==> src/rtl/lru_pkg.sv <==
// Shared types and helpers for the multi-set LRU replacement controller.
package lru_pkg;

  typedef enum logic [1:0] {
    OP_FLUSH_SET  = 2'b00,
    OP_LOAD       = 2'b01,
    OP_STORE      = 2'b10,
    OP_INVALIDATE = 2'b11
  } ls_op_t;

  localparam int unsigned LRU_MAX_WAYS = 64;

  // Callers truncate the result to their own way count.
  function automatic logic [LRU_MAX_WAYS-1:0] lru_onehot(input int unsigned idx);
    return LRU_MAX_WAYS'(1) << idx;
  endfunction

endpackage

==> src/rtl/lru_set_state.sv <==
// One set's replacement state: availability, lock mask and lower-triangle age matrix.
module lru_set_state
  import lru_pkg::*;
#(
  parameter int unsigned NUM_WAYS = 4
) (
  input  logic                clk,
  input  logic                reset,
  input  logic [NUM_WAYS-1:0] active_i,
  input  logic [NUM_WAYS-1:0] alloc_i,
  input  logic [NUM_WAYS-1:0] inval_i,
  input  logic                flush_i,
  input  logic                lock_we_i,
  input  logic [NUM_WAYS-1:0] lock_mask_i,
  output logic [NUM_WAYS-1:0] avail_o,
  output logic [NUM_WAYS-1:0] lock_o,
  output logic [NUM_WAYS-1:0] oldest_o
);

  logic [NUM_WAYS-1:0] avail_q, avail_d;
  logic [NUM_WAYS-1:0] lock_q, lock_d;
  // newer_q[i][j] = 1 when way i was used after way j; only i > j is meaningful.
  logic [NUM_WAYS-1:0][NUM_WAYS-1:0] newer_q, newer_d;

  always_comb begin
    avail_d = avail_q;
    if (flush_i) begin
      avail_d = '1;
    end
    avail_d = (avail_d | inval_i) & ~alloc_i;
    lock_d  = lock_we_i ? lock_mask_i : lock_q;
    newer_d = newer_q;
    for (int i = 0; i < NUM_WAYS; i++) begin
      for (int j = 0; j < NUM_WAYS; j++) begin
        if (i <= j) begin
          newer_d[i][j] = 1'b0;
        end else if (active_i[i]) begin
          newer_d[i][j] = 1'b1;
        end else if (active_i[j]) begin
          newer_d[i][j] = 1'b0;
        end
      end
    end
  end

  always_ff @(posedge clk) begin
    if (reset) begin
      avail_q <= '1;
      lock_q  <= '0;
      for (int i = 0; i < NUM_WAYS; i++) begin
        for (int j = 0; j < NUM_WAYS; j++) begin
          newer_q[i][j] <= (i > j);
        end
      end
    end else begin
      avail_q <= avail_d;
      lock_q  <= lock_d;
      newer_q <= newer_d;
    end
  end

  // A way is oldest-eligible when every other unlocked way is newer than it.
  always_comb begin
    for (int w = 0; w < NUM_WAYS; w++) begin
      oldest_o[w] = ~lock_q[w];
      for (int j = 0; j < NUM_WAYS; j++) begin
        if (j != w && !lock_q[j]) begin
          if (j > w) begin
            if (!newer_q[j][w]) oldest_o[w] = 1'b0;
          end else begin
            if (newer_q[w][j]) oldest_o[w] = 1'b0;
          end
        end
      end
    end
  end

  assign avail_o = avail_q;
  assign lock_o  = lock_q;

endmodule

==> src/rtl/lru_multiset.sv <==
// Set-associative replacement controller: set decode, victim priority and per-set state.
module lru_multiset
  import lru_pkg::*;
#(
  parameter int unsigned NUM_WAYS = 4,
  parameter int unsigned NUM_SETS = 8,
  localparam int unsigned SET_W = (NUM_SETS > 1) ? $clog2(NUM_SETS) : 1,
  localparam int unsigned WAY_W = $clog2(NUM_WAYS)
) (
  input  logic                clk,
  input  logic                reset,
  input  logic                ls_valid_i,
  input  logic [1:0]          ls_op_i,
  input  logic [SET_W-1:0]    ls_set_i,
  input  logic [WAY_W-1:0]    ls_way_i,
  input  logic                lock_valid_i,
  input  logic [SET_W-1:0]    lock_set_i,
  input  logic [NUM_WAYS-1:0] lock_mask_i,
  output logic                lru_valid_o,
  output logic [NUM_WAYS-1:0] lru_way_o,
  output logic                lru_fail_o
);

  ls_op_t op;
  assign op = ls_op_t'(ls_op_i);

  logic [NUM_SETS-1:0] set_sel, lock_we;
  logic [NUM_WAYS-1:0] avail_a  [NUM_SETS];
  logic [NUM_WAYS-1:0] lock_a   [NUM_SETS];
  logic [NUM_WAYS-1:0] oldest_a [NUM_SETS];

  logic [NUM_WAYS-1:0] avail_s, lock_s, oldest_s;
  logic [NUM_WAYS-1:0] elig, free, victim, way_oh;
  logic [NUM_WAYS-1:0] active, alloc, inval;
  logic                hit, is_store, fail, found;

  // Out-of-range set indices match no set, so they neither update nor report.
  always_comb begin
    for (int s = 0; s < NUM_SETS; s++) begin
      set_sel[s] = ls_valid_i && (ls_set_i == SET_W'(s));
      lock_we[s] = lock_valid_i && (lock_set_i == SET_W'(s));
    end
  end

  always_comb begin
    avail_s  = '0;
    lock_s   = '0;
    oldest_s = '0;
    for (int s = 0; s < NUM_SETS; s++) begin
      if (set_sel[s]) begin
        avail_s  = avail_a[s];
        lock_s   = lock_a[s];
        oldest_s = oldest_a[s];
      end
    end
  end

  assign hit      = |set_sel;
  assign is_store = hit && (op == OP_STORE);
  assign elig     = ~lock_s;
  assign free     = elig & avail_s;
  assign fail     = is_store && !(|elig);
  assign way_oh   = NUM_WAYS'(lru_onehot(32'(ls_way_i)));

  // Free ways win by lowest index; otherwise fall back to the oldest unlocked way.
  always_comb begin
    victim = '0;
    found  = 1'b0;
    for (int w = 0; w < NUM_WAYS; w++) begin
      if (free[w] && !found) begin
        victim[w] = 1'b1;
        found     = 1'b1;
      end
    end
    if (!found) begin
      victim = oldest_s;
    end
  end

  always_comb begin
    active = '0;
    alloc  = '0;
    inval  = '0;
    unique case (op)
      OP_STORE: begin
        active = victim;
        alloc  = victim;
      end
      OP_LOAD:       active = way_oh;
      OP_INVALIDATE: inval  = way_oh;
      default: ;
    endcase
  end

  assign lru_valid_o = is_store;
  assign lru_fail_o  = fail;
  assign lru_way_o   = is_store ? victim : '0;

  for (genvar s = 0; s < NUM_SETS; s++) begin : g_set
    lru_set_state #(
      .NUM_WAYS(NUM_WAYS)
    ) u_set (
      .clk         (clk),
      .reset       (reset),
      .active_i    (set_sel[s] ? active : '0),
      .alloc_i     (set_sel[s] ? alloc : '0),
      .inval_i     (set_sel[s] ? inval : '0),
      .flush_i     (set_sel[s] && (op == OP_FLUSH_SET)),
      .lock_we_i   (lock_we[s]),
      .lock_mask_i (lock_mask_i),
      .avail_o     (avail_a[s]),
      .lock_o      (lock_a[s]),
      .oldest_o    (oldest_a[s])
    );
  end

endmodule

==> config.mk <==
export PLATFORM = asap7
export DESIGN_NAME = lru_multiset
export DESIGN_NICKNAME = d
export VERILOG_FILES = /design/src/rtl/lru_pkg.sv /design/src/rtl/lru_set_state.sv /design/src/rtl/lru_multiset.sv
export SDC_FILE = /design/constraint.sdc
export NUM_CORES = 1
export LEC_CHECK = 0
export ABC_AREA = 1
export BUFFER_PORTS_ARGS = -buffer_cell BUFx2_ASAP7_75t_R
export CORE_ASPECT_RATIO = 1.5
export CORE_MARGIN = 0.5
export CORE_UTILIZATION = 30
export CORNER = TC
export CTS_CLUSTER_SIZE = 8
export DETAILED_ROUTE_END_ITERATION = 7
export PLACE_DENSITY = 0.58
export SYNTH_ARGS = -nofsm -noshare
export SYNTH_HDL_FRONTEND = slang
export SYNTH_SLANG_ARGS = --single-unit
==> constraint.sdc <==
# times in ps, capacitances in fF
create_clock -name clk -period 465 [get_ports clk]
set_clock_uncertainty 20 [all_clocks]
set_input_delay 23.25 -clock clk [delete_from_list [all_inputs] [get_ports clk]]
set_output_delay 23.25 -clock clk [all_outputs]
set_load 5 [all_outputs]
Word level (Yosys, flattened, before mapping)
Cells that the tools add are included.
- mux-type cells: 260
- divide/modulo/power cells: 0
- eq/ne operators: 17
- reductions and logical operators: 62
- order comparisons: 0
- bitwise logic cells: 58
- shift-type cells: 1
- $add $sub $neg: 0
- multiply operators: 0
- operators with widths (kind ; number):
    $mux 4 ; 60
    $mux 1 ; 199
    $reduce_or 2->1 ; 24
    $and 4x4->4 ; 9
    $not 4->4 ; 9
    $not 1->1 ; 32
    $or 4x4->4 ; 8
    $logic_and 1x1->1 ; 29
    $eq 3x3->1 const B ; 8
    $eq 3x2->1 const B ; 4
    $pmux 4 s2 ; 1
    $reduce_or 8->1 ; 1
    $eq 3x1->1 const B ; 2
    $logic_not 3->1 ; 2
    $eq 2x2->1 const B ; 2
    $logic_not 1->1 ; 4
    $reduce_or 4->1 ; 1
    $shl 1x2->4 const A ; 1
    $eq 2x1->1 const B ; 1
    $logic_not 2->1 ; 1
- word-level logic and storage cells: 462
- flip-flop bits (word level): 112
- memories: 0
- bits in read-only memories: 0
- bits in latches: 0
- RAM bits: 0

Depth between registers and ports, before layout
- depth in word-level cells: 27
- depth in mapped cells: 15

Modules after synthesis
From an unflattened synthesis, not the netlist that was laid out.
- cells, all modules: 988
- area total of the unflattened synthesis: 114.278 um2
- modules (own cells, without submodules) (module ; instances ; sequential area each (um2) ; area an instance (um2) ; cells an instance):
    lru_set_state ; 8 ; 4.082 ; 9.812 ; 78
    lru_multiset ; 1 ; 0.000 ; 35.779 ; 364

Least setup slack after synthesis
OpenSTA, ideal clock, no wires.
- path type: input-to-reg
- start point: input port ls_set_i[1]
- end point: register g_set[1].u_set.newer_q[14] in the netlist's numbering
- arrival: 328.7 ps
- setup time: 21.3 ps
- setup slack: 95.0 ps
- data required time: 423.7 ps
- stages: 13
- path buffers: 2
- cells stage by stage: BUFx6f INVx4 NAND2x2 NOR2x2 BUFx4f AOI22x1 AND4x2 AOI21x1 NAND2x2 OAI21x1 INVx5 OAI21x1 NAND2x2
- word-level cells in the longest chain between the ends: 26
- elaborated cells between the ends (all ways): 58
- those cells by class: 7 x eq/ne; 33 x mux; 2 x bitwise; 16 x reduce/logical
- ends and longest elaborated chain (element ; line ; text):
    start: declaration ; lru_multiset.sv:14 ; input logic [SET_W-1:0] ls_set_i,
    $logic_not 3->1 ; lru_multiset.sv:40 ; set_sel[s] = ls_valid_i && (ls_set_i == SET_W'(s));
    $logic_and 1x1->1 ; lru_multiset.sv:40 ;
    $mux 4 (8 in a row) ; lru_multiset.sv:50 ; if (set_sel[s]) begin
    $not 4->4 ; lru_multiset.sv:60 ; assign elig = ~lock_s;
    $and 4x4->4 ; lru_multiset.sv:61 ; assign free = elig & avail_s;
    $mux 1 ; lru_multiset.sv:70 ; if (free[w] && !found) begin
    $logic_not 1->1 ; lru_multiset.sv:70 ;
    $logic_and 1x1->1 ; lru_multiset.sv:70 ;
    (+3 left out) ; -- ;
    $mux 1 ; lru_multiset.sv:70 ;
    $logic_not 1->1 ; lru_multiset.sv:70 ;
    $logic_and 1x1->1 ; lru_multiset.sv:70 ;
    $mux 1 ; lru_multiset.sv:70 ;
    $mux 4 ; lru_multiset.sv:75 ; if (!found) begin
    $pmux 4 s2 ; lru_multiset.sv:84 ; unique case (op)
    $mux 4 (*) ; lru_multiset.sv:105 ; .active_i (set_sel[s] ? active : '0),
    $reduce_or 2->1 (no source line) ; -- ;
    end signal: indexed assignment ; lru_set_state.sv:52 ; newer_q[i][j] <= (i > j);
    end signal: assignment ; lru_set_state.sv:58 ; newer_q <= newer_d;
    end: declaration ; lru_set_state.sv:23 ; logic [NUM_WAYS-1:0][NUM_WAYS-1:0] newer_q, newer_d;
Mark *: on every way between the ends. The rest lies on a longest branch, timed or not.
A chain may end at the register's enable or synchronous reset.

Worst setup path in the final report
- start point: register g_set[7].u_set.lock_q[3]
- end point: output port lru_way_o[2]
- word-level cells in the longest chain between the ends: 7
- elaborated cells between the ends (all ways): 9
- those cells by class: 6 x mux; 2 x bitwise; 1 x reduce/logical
- ends and longest elaborated chain (element ; line ; text):
    start: declaration ; lru_set_state.sv:21 ; logic [NUM_WAYS-1:0] lock_q, lock_d;
    start signal: assignment ; lru_set_state.sv:57 ; lock_q <= lock_d;
    $mux 4 ; lru_multiset.sv:50 ;
    $not 4->4 ; lru_multiset.sv:60 ;
    $and 4x4->4 ; lru_multiset.sv:61 ;
    $logic_and 1x1->1 ; lru_multiset.sv:70 ;
    $mux 1 ; lru_multiset.sv:70 ;
    $mux 4 (*) ; lru_multiset.sv:75 ;
    $mux 4 (*) ; lru_multiset.sv:97 ; assign lru_way_o = is_store ? victim : '0;
    end: declaration ; lru_multiset.sv:20 ; output logic [NUM_WAYS-1:0] lru_way_o,
Marked as above.

==> results.tsv <==
stage	metric	value	unit
finish	n_antenna_cell	0	
sta	rsz0062_at_grt	false	
routing	route.detailed.wl_per_inst	2.60	um
routing	routed-wl-m4	137	um
routing	route.vias.total	7507	
yosys	synth.top_cells.by_count	NAND2x1_ASAP7_75t_R, DFFHQNx1_ASAP7_75t_R, INVx1_ASAP7_75t_R	
sta	maxClockFrequency	2.31	GHz
yosys	syn_area	103	um2
critical_path	path_max_fanout	9	
sta	fin_crit_sh	93.0	%
pwr	power_density	5640	nW/um2
yosys	async_reset_ff_share	0	%
clocking	cts.hold.buffers_added	8	
yosys	synth.distinct_cells	32	
floorplanning	io_pins	24	
clocking	postCtsSetupBuffers	0	
sta	final_hold_viol_count	0	
placement	global_placement_routability_congestion	0.574	
pwr	irDropWorstVdd	1.60	mV
clocking	clock_sinks	112	
global_routing	grt_pass1_wl	3980	um
outcome	status	finished, final reports clean	
global_routing	grt_start_max_net_pins	49	
global_routing	grtUsageTotal	8.63	%
yosys	syn-mean-instance-area	0.124	um2
hold_path	worst_hold_path.num_cells	4	
critical_path	crit_required	422	ps
placement	io_buffer_count	23	
routing	first_pass_iters	6	
clocking	ctsHtreeMaxLevel	3	
yosys	synthCells	830	
routing	routed.top_layer	M5	
sta	setup-violations-final	0	
yosys	synthDominantAreaCellType	DFFHQNx1_ASAP7_75t_R	
sta	final.setup.tns	0	ps
clocking	ctsLongestPathBuffers	2	
clocking	cts_made_buffers	9	
floorplanning	die_height	23.7	um
hold_path	hold_path.class	in2reg	
critical_path	endpoint_kind	output pin	
clocking	cts_tree	done	
global_routing	grt_remaining_overflow	0	
critical_path	worstSetupPathType	reg2out	
yosys	warnings_synthesis	1	
finish	final.fill_count	1617	
routing	route.detailed.vias_per_inst	7.25	
routing	drt_iter0_drc	178	
floorplanning	core_region_area	338	um2
finish	areaGrowthSynthToFinish	9.62	%
yosys	synth.top_cells.by_area	DFFHQNx1_ASAP7_75t_R, NAND2x1_ASAP7_75t_R, OAI21x1_ASAP7_75t_R, OA211x2_ASAP7_75t_R, AOI21x1_ASAP7_75t_R	
placement	dp.final_hpwl	2080	um
floorplanning	die_area	382	um2
yosys	yosys.cell_count.top_type	NAND2x1_ASAP7_75t_R	
sta	min_period	432	ps
sta	tightestPinTransition	204	ps
clocking	clk_pin_slew_worst_paths	21	ps
critical_path	cp_data_arrival_time	389	ps
yosys	yosys_top_cell_area_share	31.8	%
routing	route.final.wire_length	2690	um
yosys	synth.yosys.seq_area_share	31.8	%
routing	m2_wire_length	951	um
floorplanning	rows	83	
sta	final-max-slew-violation-count	0	
finish	post_route_cells_drive_above_1_share	21.5	%
pwr	total_power_consumption_of_the_routed_design	0.636	mW
routing	route.antenna.remaining_nets	0	
clocking	cts-resized-gates	0	
pwr	leakage_power_figure	104	nW
floorplanning	start_util	30.5	%
critical_path	worst_r2r_path_depth	11	
sta	timing.max_slew.rel_slack	36.3	%
clocking	ctsRootBufferMaster	BUFx8_ASAP7_75t_R	
yosys	synth.net_count	848	
clocking	clk_latency	60	ps
floorplanning	die_w	16.1	um
global_routing	grt_pass1_vias	6920	
run	max_cap_violations	0	
yosys	synth_top_flop_cell	DFFHQNx1_ASAP7_75t_R	
finish	nNetsFinal	882	
routing	remaining_drc_errors	0	
critical_path	startpoint_type	register	
yosys	synth-seq-cells	112	
routing	detailroute.wirelength.m3	1550	um
## power breakdown
| part | leakage [nW] | internal [mW] | switching (mW) | total (mW) |
|---|---|---|---|---|
| clock network | 4.78 | 0.139 | 0.105 | 0.244 |
| logic | 74.7 | 0.0303 | 0.0662 | 0.0966 |
| registers | 24.0 | 0.290 | 0.00550 | 0.295 |
| total | 104 | 0.459 | 0.177 | 0.636 |
## registers in the layout, summed over array words and instances, names as in the netlist
register / cells
g_set.u_set.lock_o: 32
g_set.u_set.avail_o: 32
g_set.u_set.newer_q: 48
## cell usage in the layout, fill, tap and decap left out, types with 2 or more instances in the layout
master	n
AND2x2_ASAP7_75t_R	4
AND2x4_ASAP7_75t_R	2
AND3x1_ASAP7_75t_R	18
AO21x1_ASAP7_75t_R	40
AO22x1_ASAP7_75t_R	15
AOI21x1_ASAP7_75t_R	48
AOI22x1_ASAP7_75t_R	13
BUFx10_ASAP7_75t_R	3
BUFx2_ASAP7_75t_R	31
BUFx24_ASAP7_75t_R	2
BUFx3_ASAP7_75t_R	27
BUFx6f_ASAP7_75t_R	4
BUFx8_ASAP7_75t_R	9
DFFHQNx1_ASAP7_75t_R	112
INVx1_ASAP7_75t_R	95
INVx2_ASAP7_75t_R	5
INVx4_ASAP7_75t_R	2
INVx5_ASAP7_75t_R	2
NAND2x1_ASAP7_75t_R	125
NAND2x2_ASAP7_75t_R	19
NAND3x1_ASAP7_75t_R	8
NOR2x1_ASAP7_75t_R	58
NOR2x2_ASAP7_75t_R	6
NOR3x1_ASAP7_75t_R	4
OA211x2_ASAP7_75t_R	58
OA21x2_ASAP7_75t_R	5
OA22x2_ASAP7_75t_R	4
OAI21x1_ASAP7_75t_R	85
OAI22x1_ASAP7_75t_R	29
OR3x1_ASAP7_75t_R	31
## worst max-delay path, stage by stage (launching register included)
cell	delay (ps)
DFFHQNx1_ASAP7_75t_R	82
INVx1_ASAP7_75t_R	39
OAI22x1_ASAP7_75t_R	19
OR3x1_ASAP7_75t_R	32
OAI21x1_ASAP7_75t_R	13
NOR2x1_ASAP7_75t_R	15
NAND2x1_ASAP7_75t_R	17
AOI21x1_ASAP7_75t_R	16
INVx1_ASAP7_75t_R	20
NAND2x2_ASAP7_75t_R	27
INVx1_ASAP7_75t_R	15
BUFx2_ASAP7_75t_R	29
## through the flow
stage	setup slack, ps	cell area, um2	cells	utilization, %	hold slack (ps)
after floorplan	95.0	103	830	-	22.7
after global placement	48.1	109	1011	32.3	33.2
after detailed placement	42.6	109	1011	32.3	33.9
after CTS	30.9	113	1035	33.4	12.8
after global routing	20.4	113	1035	33.4	15.1
final	32.5	113	1035	33.4	13.6
## cells by family after synthesis
group                  after synthesis  synth area share [%]
AND/OR/NAND/NOR                    278                  26.3
AO/OA/AOI/OAI                      297                  34.0
buffers and inverters              143                  7.99
flip-flops                         112                  31.8
## area by class of cell
type	instances	area, um2	area share, %
Timing Repair Buffer	62	5.21	4.62
Sequential cell	112	32.7	29.0
Clock buffer	14	3.06	2.72
Tap cell	166	4.84	4.29
Clock inverter	2	0.219	0.194
Inverter	104	4.80	4.25
Multi-Input combinational cell	575	62.0	55.0
## routing by layer
metal / GRT usage [%] / up-vias
M3: 20.7 / 289
M2: 17.0 / 4288
M6: 0 / 0
M1: - / 2899
M5: 2.03 / 0
M4: 1.29 / 31
M7: 0 / -
## final timing paths
check                             start                    endpoint  slack [ps]
min                               reset   g_set[0].u_set.newer_q[4]          14
min reg2reg  g_set[3].u_set.newer_q[12]  g_set[3].u_set.newer_q[12]          33
max            g_set[7].u_set.lock_o[3]                lru_way_o[2]          33
max reg2reg    g_set[7].u_set.lock_o[3]  g_set[0].u_set.newer_q[12]          89
No activity file was read; power rests on OpenSTA's default activity.
